==> config.mk <==
export PLATFORM = ihp-sg13g2
export DESIGN_NAME = fifo_stream_reader_flat
export DESIGN_NICKNAME = d
export VERILOG_FILES = /design/src/rtl/fifo_stream_reader_if.sv /design/src/rtl/fifo_stream_reader.sv /design/src/flat_wrapper.sv
export SDC_FILE = /design/constraint.sdc
export NUM_CORES = 1
export LEC_CHECK = 0
export BUFFER_PORTS_ARGS = -buffer_cell sg13g2_buf_2
export CELL_PAD_IN_SITES_DETAIL_PLACEMENT = 0
export CELL_PAD_IN_SITES_GLOBAL_PLACEMENT = 1
export CORE_MARGIN = 20
export CORE_UTILIZATION = 40
export CTS_CLUSTER_SIZE = 7
export DETAILED_ROUTE_END_ITERATION = 6
export PLACE_DENSITY = 0.71
export RECOVER_POWER = 25
export SYNTH_ARGS = -nofsm -noshare
export SYNTH_HDL_FRONTEND = slang
export SYNTH_SLANG_ARGS = --single-unit
==> constraint.sdc <==
create_clock -name clk_i -period 1.8 [get_ports clk_i]
set_clock_uncertainty 0.1 [all_clocks]
set_input_delay 0.09 -clock clk_i [delete_from_list [all_inputs] [get_ports clk_i]]
set_output_delay 0.09 -clock clk_i [all_outputs]
set_load 0.1 [all_outputs]
==> src/rtl/fifo_stream_reader_if.sv <==
// Framed valid/ready stream carrying words drained from a FIFO.
interface fifo_stream_reader_if #(parameter int DWIDTH = 32);
  logic [DWIDTH-1:0] data_o;
  logic              valid_o;
  logic              last_o;
  logic              ready_i;

  modport master (output data_o, valid_o, last_o, input ready_i);
  modport slave  (input data_o, valid_o, last_o, output ready_i);
endinterface

==> src/rtl/fifo_stream_reader.sv <==
// Drains a non-showahead FIFO (one-cycle registered read) into a framed
// valid/ready stream through a 3-entry skid buffer.
module fifo_stream_reader #(
  parameter int DWIDTH  = 32,
  parameter int PKT_LEN = 8
) (
  input  logic                 clk_i,
  input  logic                 rst_n_i,
  input  logic                 enable_i,
  input  logic [DWIDTH-1:0]    fifo_q_i,
  input  logic                 fifo_empty_i,
  output logic                 fifo_rdreq_o,
  output logic                 idle_o,
  fifo_stream_reader_if.master st
);
  localparam int            BW        = (PKT_LEN > 1) ? $clog2(PKT_LEN) : 1;
  localparam logic [BW-1:0] BEAT_LAST = BW'(PKT_LEN - 1);

  logic [2:0][DWIDTH-1:0] mem_q;
  logic [1:0]             wr_ptr_q, rd_ptr_q, occ_q;
  logic                   inflight_q;
  logic [BW-1:0]          beat_q;
  logic                   pop, last;

  function automatic logic [1:0] ptr_inc(input logic [1:0] p);
    return (p == 2'd2) ? 2'd0 : p + 2'd1;
  endfunction

  // Issue only if the new word plus the one already owed still fit; ready_i
  // is deliberately absent so the FIFO side never sees downstream timing.
  assign fifo_rdreq_o = rst_n_i && enable_i && !fifo_empty_i &&
                        (({1'b0, occ_q} + {2'b0, inflight_q}) <= 3'd2);

  assign st.valid_o = (occ_q != 2'd0);
  assign st.data_o  = mem_q[rd_ptr_q];
  assign last       = st.valid_o && (beat_q == BEAT_LAST);
  assign st.last_o  = last;
  assign pop        = st.valid_o && st.ready_i;
  assign idle_o     = (occ_q == 2'd0) && !inflight_q;

  always_ff @(posedge clk_i or negedge rst_n_i) begin
    if (!rst_n_i) begin
      mem_q      <= '0;
      wr_ptr_q   <= '0;
      rd_ptr_q   <= '0;
      occ_q      <= '0;
      inflight_q <= 1'b0;
      beat_q     <= '0;
    end else begin
      inflight_q <= fifo_rdreq_o;
      if (inflight_q) begin
        mem_q[wr_ptr_q] <= fifo_q_i;
        wr_ptr_q        <= ptr_inc(wr_ptr_q);
      end
      if (pop) begin
        rd_ptr_q <= ptr_inc(rd_ptr_q);
        beat_q   <= last ? '0 : beat_q + BW'(1);
      end
      case ({inflight_q, pop})
        2'b10:   occ_q <= occ_q + 2'd1;
        2'b01:   occ_q <= occ_q - 2'd1;
        default: occ_q <= occ_q;
      endcase
    end
  end
endmodule

==> src/flat_wrapper.sv <==
// flat-port wrapper written by rule: the top's interface ports become plain ports
module fifo_stream_reader_flat 
#(
  parameter int DWIDTH  = 32,
  parameter int PKT_LEN = 8
)
  (clk_i, rst_n_i, enable_i, fifo_q_i, fifo_empty_i, fifo_rdreq_o, idle_o, st_data_o, st_valid_o, st_last_o, st_ready_i);
  fifo_stream_reader_if #(.DWIDTH(DWIDTH)) st_i ();
  input  logic clk_i;
  input  logic rst_n_i;
  input  logic enable_i;
  input  logic [DWIDTH-1:0] fifo_q_i;
  input  logic fifo_empty_i;
  output logic fifo_rdreq_o;
  output logic idle_o;
  output wire logic [$bits(st_i.data_o)-1:0] st_data_o;
  output wire logic [$bits(st_i.valid_o)-1:0] st_valid_o;
  output wire logic [$bits(st_i.last_o)-1:0] st_last_o;
  input wire logic [$bits(st_i.ready_i)-1:0] st_ready_i;
  assign st_data_o = st_i.data_o;
  assign st_valid_o = st_i.valid_o;
  assign st_last_o = st_i.last_o;
  assign st_i.ready_i = st_ready_i;
  fifo_stream_reader #(.DWIDTH(DWIDTH), .PKT_LEN(PKT_LEN)) u_core (.clk_i(clk_i), .rst_n_i(rst_n_i), .enable_i(enable_i), .fifo_q_i(fifo_q_i), .fifo_empty_i(fifo_empty_i), .fifo_rdreq_o(fifo_rdreq_o), .idle_o(idle_o), .st(st_i));
endmodule
Word level (Yosys, flattened, before mapping):

Index checks and enable logic that the tools add are counted.
W data, S select, Z words.

* word-level logic and storage cells: 44
* memories: 0
* latch bits: 0
* memory bits (writable): 0
* register bits after elaboration: 106
* ROM bits: 0
* output and inout bits: 36
* bits of input ports: 37

* reductions and logical operators: 12
* $lt $le $gt $ge: 4
* divide/modulo/power cells: 0
* multiply operators: 0
* add/subtract/negate cells: 6
* muxes and demuxes: 9
* equality and inequality tests: 5
* shift-type cells: 0
* bitwise gates (word level): 0

Operator list (number)
* $bwmux W96: 1
* $bmux W32 S2: 1
* $demux W32 S2: 1
* $mux W32: 2
* $logic_and A1 B1 Y1: 7
* $add A2 B1 Y2 const B: 3
* $eq A2 B2 Y1 const B: 3
* $lt A2 B3 Y1 const B: 2
* $mux W2: 2
* $pmux W2 S2: 1
* $reduce_bool A2 Y1: 2
* $add A2 B1 Y3: 1
* $add A3 B1 Y3 const B: 1
* $eq A3 B3 Y1 const B: 1
* $le A3 B2 Y1 const B: 1
* $mux W3: 1
* $eq A2 B1 Y1 const B: 1
* $ge A2 B1 Y1 const B: 1
* $logic_not A1 Y1: 2
* $logic_not A2 Y1: 1
* $sub A2 B1 Y2 const B: 1

Longest topological paths before layout:

Gate-level depths: netlist (run 1).

* depth after elaboration: 5
* gate-level depth with buffers: 6
* gate-level depth less buffers: 3

Least setup slack after synthesis (run 1):

Ideal clock, no wire load.

* path kind: reg-to-output
* start: register u_core.occ_q[0]
* end: output port idle_o
* slack: 0.205 ns
* required time: 1.610 ns
* arrival: 1.405 ns
* stages on the path, launching flop included: 5
* buffers on the path: 2
* cell sequence: dfrbpq_1 > buf_2 > or2_1 > buf_1 > nor2_1

* word-level cells in the longest chain between the ends: 2

RTL lines
* from (decl): line fifo_stream_reader.sv:20 `logic [1:0] wr_ptr_q, rd_ptr_q, occ_q;`
* from (signal assigned): line fifo_stream_reader.sv:60 `2'b10: occ_q <= occ_q + 2'd1;`
* from (signal assigned): line fifo_stream_reader.sv:61 `2'b01: occ_q <= occ_q - 2'd1;`
* from (signal assigned): line fifo_stream_reader.sv:62 `default: occ_q <= occ_q;`
* $logic_not A2 Y1: line fifo_stream_reader.sv:39 `assign idle_o = (occ_q == 2'd0) && !inflight_q;`
* $logic_and A1 B1 Y1: line fifo_stream_reader.sv:39
* to (decl): line flat_wrapper.sv:15 `output logic idle_o;`

Every way passes these cells.

Final worst setup path (run 1):

* start: register u_core.rd_ptr_q[1]
* end: output port st_data_o[14]

* word-level cells in the longest chain between the ends: 2

RTL lines
* from (decl): line fifo_stream_reader.sv:20
* from (signal assigned): line fifo_stream_reader.sv:56 `rd_ptr_q <= ptr_inc(rd_ptr_q);`
* $bmux W32 S2: line fifo_stream_reader.sv:35 `assign st.data_o = mem_q[rd_ptr_q];`
* $mux W32 (implied by the code): line fifo_stream_reader.sv:35
* to (decl): line flat_wrapper.sv:16 `output wire logic [$bits(st_i.data_o)-1:0] st_data_o;`

Every way passes these cells. The select of a mux whose other input is x is not followed.

==> results by group, run 1 <==
CTS
  – Total CTS buffers: 17
  – Root Driver: buf_8
  – H-tree depth: 4
  – Worst skew pair latency: 290 ps
  – Clk buf depth: 2
  – Clock transition at the registers of the reported paths: 30 ps
  – CTS tree: built
  – # Post-CTS Setup Buffers: 0
  – CTS sink count: 106

Placement
  – Placer Congestion: 0.508
  – DP HPWL: 12,100 µm
  – DP Cell Count: 493
  – I/O Buffers: 72

Drt
  – Iter 0 DRT Violations: 93
  – # DRC: 0
  – DR vias: 3,277
  – Post-Route WL: 16,000 µm
  – Remaining antenna violation count: 0
  – Wirelength per Cell: between 20 and 30 µm
  – Drt pass-1 iters: 4
  – Drt via density: 5.95

STA
  – RSZ-0062 raised after global routing: no
  – Slew margin rel.: 0.772
  – Post-route clock period utilization: 0.886
  – Max-fanout violation count: 1
  – Tightest Pin Transition: 571 ps
  – # setup viols final: 0
  – Hold Violations, Final: 0
  – Max Clk Rate: 627 MHz
  – Final slew viol count: 0
  – Fin crit period: about 1600 ps
  – Setup TNS: 0 ps

Critical path
  – Setup CP Type: reg -> out
  – R2r worst-path depth: 4
  – Worst Setup Start Kind: flop
  – Worst path arrival time: ~1400 ps
  – Cell mode on critical path: buf_1
  – CP cell instances: buf_1 -> buf_1 -> buf_2 -> o21ai_1 -> buf_16
  – Crit-path slowest cell: dfrbpq_1
  – Worst EP required: 1610 ps
  – CP max stage delay: between 200 and 250 ps
  – FF-to-FF setup slack: just over 500 ps
  – CP top delay family: buffers and inverters
  – R2R Path End: u_core.mem_q[5]
  – Crit. End Element: primary output
  – Crit path max fanout: 8
  – WP buf/inv: 4
  – Worst r2r src: u_core.inflight_q

Yosys
  – Xor/xnor share of the synthesized area: 0.00652
  – Synthesized area per cell: around 22 µm²
  – Synth area leaders: dfrbpq_1 58%, mux2_1 20%, o21ai_1 3.7%
  – Dominant cell type by area after synthesis: dfrbpq_1
  – Ys Warns: 1
  – #FFs+latches synth: 106
  – Register area share after synthesis: 0.583
  – Synth cell count leaders: 106 x dfrbpq_1, 97 x mux2_1, 36 x o21ai_1
  – Portion of netlist area occupied by mux cells: 0.198
  – Mapped Area: 8910 µm²
  – Largest family of logic cells by synthesized area: multiplexers
  – Most common cell in the netlist: dfrbpq_1
  – Post-synthesis cell type count: 23
  – Top cell type's share of synthesized area: 0.583
  – Post-Synthesis Cells: a little under 400
  – Compound-Gate Fraction of Synth Area: 0.0727
  – Syn Nets: around 440
  – Synth Flop Type: dfrbpq_1
  – Post-synthesis simple-gate area fraction: 0.0814

Die
  – Tapcell Cnt: 0
  – Die X: 189 µm
  – Initial Utilization: 0.417
  – Die area: 35,800 µm²
  – Core ar.: about 21,000 µm²
  – Die H: 189 µm
  – Std-Cell Rows: 38
  – I/O Pins: 73

Global routing
  – GRT busiest layer: Metal2
  – Gr ovfl total: 0
  – Global-route wire length before repair: 25,700 µm
  – GRT Overall Usage: 0.0625
  – Largest net degree at the start of global routing: 17
  – GR Util Metal2: 0.148
  – Metal3 GRT Util: 0.107
  – Number of global-route vias before repair: 3,743
  – GR Util Metal4: 0
  – Initial antenna violation count: 0

Layout
  – Area growth syn-to-layout: 34.4%
  – Share of layout cells above drive strength 1: 0.183
  – N_diodes: 0
  – Fin nets: 584
  – Post-route insts no fill: 551

Run
  – Number of max-cap violations: 0

Min path
  – HP Class: in -> async

Outcome
  – Failing checks: fanout limit
  – Outcome: complete, but fails checks
[area by class of cell]
| class | instances | area, µm² |
|---|---|---|
| clock buffer | 17 | 749 |
| clock inverter | 6 | 32.7 |
| fill | 1060 | 9390 |
| inverter | 3 | 16.3 |
| multi-input combinational | 256 | 3200 |
| sequential | 106 | 5190 |
| timing repair buffer | 163 | 2790 |
[sequential cells by signal, summed over array words and instances (netlist names)]
register           count
u_core.beat_q          3
u_core.inflight_q      1
u_core.mem_q          96
u_core.occ_q           2
u_core.rd_ptr_q        2
u_core.wr_ptr_q        2
[stage by stage]
stage	worst slack, ps	util	instance area [µm²]	hold WS [ps]
finish	206	0.560	12000	173
detailed placement	365	0.497	10600	187
global route	61.1	0.560	12000	192
global placement	456	0.497	10600	172
floorplan	205	-	8910	87.0
CTS	47.4	0.560	12000	85.8
[placed cells by master, fill, tap and decap left out, types with 32 or more instances in the layout]
master           n
buf_1           47
buf_16          45
buf_2           45
nor2b_1         32
mux2_1          97
nand2_1         35
a21oi_1         34
o21ai_1         36
dlygate4sd3_1   35
dfrbpq_1       106
[cell families after synthesis]
| kind of cell | count (synthesis) |
|---|---|
| XOR/XNOR | 4 |
| multiplexers | 97 |
| AO/OA/AOI/OAI | 71 |
| buffers and inverters | 36 |
| AND/OR/NAND/NOR | 84 |
| flip-flops | 106 |
[layer usage]
| metal | wire length, µm | vias up |
|---|---|---|
| Metal1 | - | 1757 |
| Metal2 | 8300 | 1495 |
| Metal3 | 7540 | 25 |
| Metal4 | 142 | 0 |
| Metal5 | 0 | - |
[timing repair]
action                                 4_1_cts  5_1_grt
endpoints found under the hold margin      101        0
hold buffers                                35        0
setup endpoints to repair                    0        8
gates resized for setup                      0        4
[worst max-delay path by stage]
stage | startpoint | end | slack (ps) | cells after the start
after floorplan | u_core.occ_q[0] | idle_o | 210 | 4
after global placement | u_core.rd_ptr_q[0] | st_data_o[24] | 460 | 6
after detailed placement | u_core.rd_ptr_q[1] | st_data_o[21] | 370 | 5
after CTS | u_core.rd_ptr_q[1] | st_data_o[21] | 50 | 5
after global routing | u_core.rd_ptr_q[1] | st_data_o[21] | 60 | 5
final | u_core.rd_ptr_q[1] | st_data_o[14] | 210 | 5
Power of run 1 is left out: the tool's default activity adds up to more than one toggle a clock period on the data nets, which glitch-free logic cannot reach.
==> run 2: changes to the inputs <==
Settings changed: PLACE_DENSITY 0.71 to 0.72, SLEW_MARGIN set to 15.
==> run 2 against run 1 <==
Compared with the run above:
- the flow still finishes with violations (fanout limit)
- first-iteration DRC count is 14% higher
- via count is 1.9% higher
- count of clock-buffer cells in the layout stayed put
- sequential share of layout area hardly changed
- wire length is 1.4% lower
- utilization hardly changed
- non-clock buffer count is 1 lower
- sequential cell count stayed put
- final cell count is 0.18% lower
- global-route usage is 0.19 points lower
- final area hardly changed
- maximum frequency is 5.0% lower
- highest routed layer unchanged
==> results by group, run 2 (synthesized netlist as in run 1, its figures left out) <==
Outcome
  – Outcome: complete, but fails checks
  – Failing checks: fanout limit

Global routing
  – Number of global-route vias before repair: 3,794
  – GRT Overall Usage: 0.0607
  – Gr ovfl total: 0
  – Initial antenna violation count: 0
  – Largest net degree at the start of global routing: 17
  – Global-route wire length before repair: 25,000 µm

Critical path
  – Crit path max fanout: 8
  – Worst EP required: 1610 ps
  – FF-to-FF setup slack: 370 ps
  – Worst r2r src: u_core.inflight_q
  – Worst path arrival time: 1490 ps
  – Worst Setup Start Kind: flop
  – R2r worst-path depth: 4
  – Setup CP Type: reg -> out
  – Setup crit start: u_core.rd_ptr_q[0]
  – Critical path capture point: st_data_o[21]
  – R2R Path End: u_core.mem_q[31]
  – Crit. End Element: primary output

Drt
  – DR vias: 3,338
  – Wirelength per Cell: approximately 29 µm
  – Remaining antenna violation count: 0
  – Metal3 WL: about 7500 µm
  – WL Metal4: 53 µm
  – # DRC: 0
  – Wl on Metal2: around 8000 µm
  – Drt via density: 6.07
  – Drt pass-1 iters: 4
  – Iter 0 DRT Violations: ~110
  – Post-Route WL: about 16,000 µm

STA
  – RSZ-0062 raised after global routing: no
  – Final slew viol count: 0
  – # setup viols final: 0
  – Slew margin rel.: 0.863
  – Hold Violations, Final: 0
  – Max-fanout violation count: 1
  – Fin crit period: 1680 ps
  – Post-route clock period utilization: 0.932
  – Max Clk Rate: 596 MHz
  – Setup TNS: 0 ps
  – Tightest Pin Transition: 344 ps

Run
  – Number of max-cap violations: 0

CTS
  – CTS tree: built
  – Root Driver: buf_8
  – Total CTS buffers: 17
  – Clk buf depth: 2
  – H-tree depth: 4
  – CTS sink count: between 100 and 150
  – Clock transition at the registers of the reported paths: 30 ps
  – Worst skew pair latency: between 200 and 300 ps

Min path
  – Hold Path Stages: 1
  – Startpoint of the worst hold path: u_core.beat_q[2]
  – HP Class: reg -> reg

Die
  – Core ar.: 21,400 µm²
  – Initial Utilization: 0.417
  – Die X: 189 µm
  – Die area: 35,800 µm²
  – Tapcell Cnt: 0
  – Die H: 189 µm
  – Std-Cell Rows: 38
  – I/O Pins: 73

Layout
  – Largest regs: u_core.mem_q (96), u_core.beat_q (3)
  – Max reg flops: 96
  – Fin nets: roughly 600
  – Fin util: 0.560
  – Most common cell after layout, fill and taps aside: dfrbpq_1
  – Most frequent cells in the layout: 106 x dfrbpq_1, 97 x mux2_1, 53 x buf_1
  – Largest reg by FF count: u_core.mem_q
  – N_diodes: 0
  – Share of layout cells above drive strength 1: 0.165
  – Filler instances: 1,061
  – Area growth syn-to-layout: 34.4%

Placement
  – DP HPWL: 11,700 µm
  – I/O Buffers: 72
  – Placer Congestion: roughly 0.52
==> run 2: worst min-delay path by stage <==
stage / end / slack (ps)
5_1_grt: u_core.beat_q[2] / 210
3_5_place_dp: u_core.inflight_q / 180
2_1_floorplan: u_core.beat_q[0] / 90
4_1_cts: u_core.beat_q[2] / 190
3_3_place_gp: u_core.beat_q[2] / 170
6_report: u_core.beat_q[2] / 190
==> run 2: through the flow <==
stage | cell area (µm²) | instances | hold WS, ps | worst slack, ps
6_report | 12000 | 550 | 188 | 122
5_1_grt | 12000 | 550 | 213 | 27.9
4_1_cts | 12000 | 550 | 193 | 18.2
3_5_place_dp | 10600 | 491 | 177 | 384
3_3_place_gp | 10600 | 491 | 174 | 368
2_1_floorplan | 8910 | 398 | 87.0 | 205
==> run 2: what timing repair did <==
action,4_1_cts,5_1_grt
endpoints found under the setup margin,0,21
setup buffers,0,0
hold endpoints to repair,104,0
hold buffers,36,0
resized for setup,0,1
==> run 2: final cells by class <==
type | instances | area [µm²] | share of cell area
clock buffers | 17 | 749 | 0.0626
inverters | 3 | 16.3 | 0.00136
clock inverters | 6 | 32.7 | 0.00273
multi-input cells | 256 | 3190 | 0.266
repair buffers | 162 | 2800 | 0.233
flip-flops and latches | 106 | 5190 | 0.434
==> run 2: per-layer routing <==
layer   vias to the layer above  global-route usage  share of wire
Metal1                     1761                   -              -
Metal2                     1560               0.142           0.52
Metal3                       17               0.105           0.48
Metal4                        0                   0         0.0034
Metal5                        -                   0              0
==> run 2: worst max-delay path: stages, from the launching register on <==
cell	delay (ps)
dfrbpq_1	210
buf_1	170
buf_2	170
buf_1	180
a21oi_1	110
o21ai_1	220
buf_16	150
Power of run 2 is left out for the same reason.
==> run 3: changes to the inputs <==
Settings changed: CTS_BUF_LIST set to sg13g2_buf_16, SLEW_MARGIN 15 to not set.
==> run 3 against run 2 <==
Compared with the run above:
- the run still ends with fanout limit unresolved
- final area is essentially flat
- final cell count shrank 0.18%
- register-to-register slack is essentially flat
- critical endpoint unchanged
==> results by group, run 3 (synthesized netlist as in run 1, its figures left out) <==
CTS
  – Resize count post-CTS: 0
  – Clock transition at the registers of the reported paths: 30 ps
  – CTS tree: built
  – H-tree depth: 4
  – Root Driver: buf_16
  – Clk buf depth: 2
  – Total CTS buffers: 17
  – CTS sink count: 106
  – Worst skew pair latency: 210 ps

Critical path
  – CP max stage delay: 450 ps
  – R2R Path End: u_core.mem_q[31]
  – CP cell instances: nor2b_1 -> buf_2 -> nand2_1 -> o21ai_1 -> buf_16
  – Setup CP Type: reg -> out
  – R2r worst-path depth: 4
  – Crit. End Element: primary output
  – Worst path arrival time: 1470 ps
  – Worst EP required: 1610 ps
  – Crit path max fanout: 8
  – Worst Setup Start Kind: flop
  – FF-to-FF setup slack: 380 ps
  – Worst r2r src: u_core.inflight_q
  – Crit-path slowest cell: nor2b_1
  – CP top delay family: simple AND/OR/NAND/NOR gates
  – WP buf/inv: 2

Min path
  – Endpoint, Worst Hold: u_core.beat_q[1]
  – HP Class: in -> reg
  – Hold Path Stages: 3
  – Startpoint of the worst hold path: st_ready_i

Drt
  – Metal3 WL: 7470 µm
  – DR vias: 3,342
  – Wirelength per Cell: 28.8 µm
  – Wl on Metal2: between 8000 and 9000 µm
  – WL Metal4: 143 µm
  – # DRC: 0
  – Remaining antenna violation count: 0
  – Iter 0 DRT Violations: 104
  – Drt via density: 6.09
  – Drt pass-1 iters: 4
  – Post-Route WL: between 15,000 and 20,000 µm

Global routing
  – Initial antenna violation count: 0
  – Largest net degree at the start of global routing: 17
  – Number of global-route vias before repair: 3,788
  – GRT Overall Usage: 0.0606
  – Gr ovfl total: 0
  – Global-route wire length before repair: 25,000 µm

Die
  – Die area: 35,800 µm²
  – Initial Utilization: 0.417
  – Die H: 189 µm
  – Die X: 189 µm
  – Tapcell Cnt: 0
  – Std-Cell Rows: 38
  – I/O Pins: 73
  – Core ar.: 21,400 µm²

Outcome
  – Failing checks: fanout limit
  – Outcome: complete, but fails checks

STA
  – Tightest Pin Transition: 520 ps
  – Max Clk Rate: 602 MHz
  – Max-fanout violation count: 1
  – # setup viols final: 0
  – Post-route clock period utilization: 0.923
  – Fin crit period: 1660 ps
  – RSZ-0062 raised after global routing: no
  – Slew margin rel.: 0.792
  – Final slew viol count: 0
  – Setup TNS: 0 ps
  – Hold Violations, Final: 0
  – Hold slack: 20.7 ps

Placement
  – Placer Congestion: 0.519
  – I/O Buffers: 72
  – DP HPWL: 11,700 µm

Layout
  – Largest regs: u_core.mem_q (96), u_core.beat_q (3)
  – Largest reg by FF count: u_core.mem_q
  – Most common cell after layout, fill and taps aside: dfrbpq_1
  – Fin nets: 582
  – Area growth syn-to-layout: 34.4%
  – Share of layout cells above drive strength 1: 0.164
  – Max reg flops: 96
  – N_diodes: 0
  – Most frequent cells in the layout: 106 x dfrbpq_1, 97 x mux2_1, 53 x buf_1

Run
  – Number of max-cap violations: 0
run 3: layer usage:
layer	part of all wire	track usage	vias to the layer above
Metal3	0.47	0.104	20
Metal4	0.0091	0	0
Metal1	-	-	1754
Metal5	0	0	-
Metal2	0.52	0.142	1568
run 3: cell type report:
class                      instances  area (µm²)
sequential                       106        5190
clock buffer                      17         771
fill                            1061        9400
inverter                           3        16.3
multi-input combinational        256        3180
clock inverter                     6        32.7
timing repair buffer             161        2780
run 3: worst max path at each step:
stage	endpoint	slack (ps)	start	depth (start not counted)
3_3_place_gp	st_data_o[1]	370	u_core.rd_ptr_q[1]	5
6_report	st_data_o[21]	140	u_core.rd_ptr_q[1]	5
2_1_floorplan	idle_o	210	u_core.occ_q[0]	4
5_1_grt	st_data_o[22]	30	u_core.rd_ptr_q[1]	5
4_1_cts	st_data_o[21]	100	u_core.rd_ptr_q[1]	5
3_5_place_dp	st_data_o[27]	380	u_core.rd_ptr_q[1]	5
run 3: worst register-to-register path, stage by stage (launching register included):
cell and delay [ps]:
dfrbpq_1 190, nor2b_1 130, nor2b_1 330, buf_1 330, mux2_1 230
run 3: per-stage QoR:
stage / std cells / utilization / setup WS (ps) / area (µm²)
floorplan: 398 / - / 205 / 8910
finish: 549 / 0.560 / 139 / 12000
global placement: 491 / 0.497 / 368 / 10600
global route: 549 / 0.560 / 27.3 / 12000
detailed placement: 491 / 0.497 / 384 / 10600
CTS: 548 / 0.561 / 100 / 12000
run 3: timing repair:
| action | in CTS | in global routing |
|---|---|---|
| setup buffers | 0 | 0 |
| hold buffers | 34 | 1 |
| endpoints found under the hold margin | 97 | 3 |
Power of run 3 is left out for the same reason.
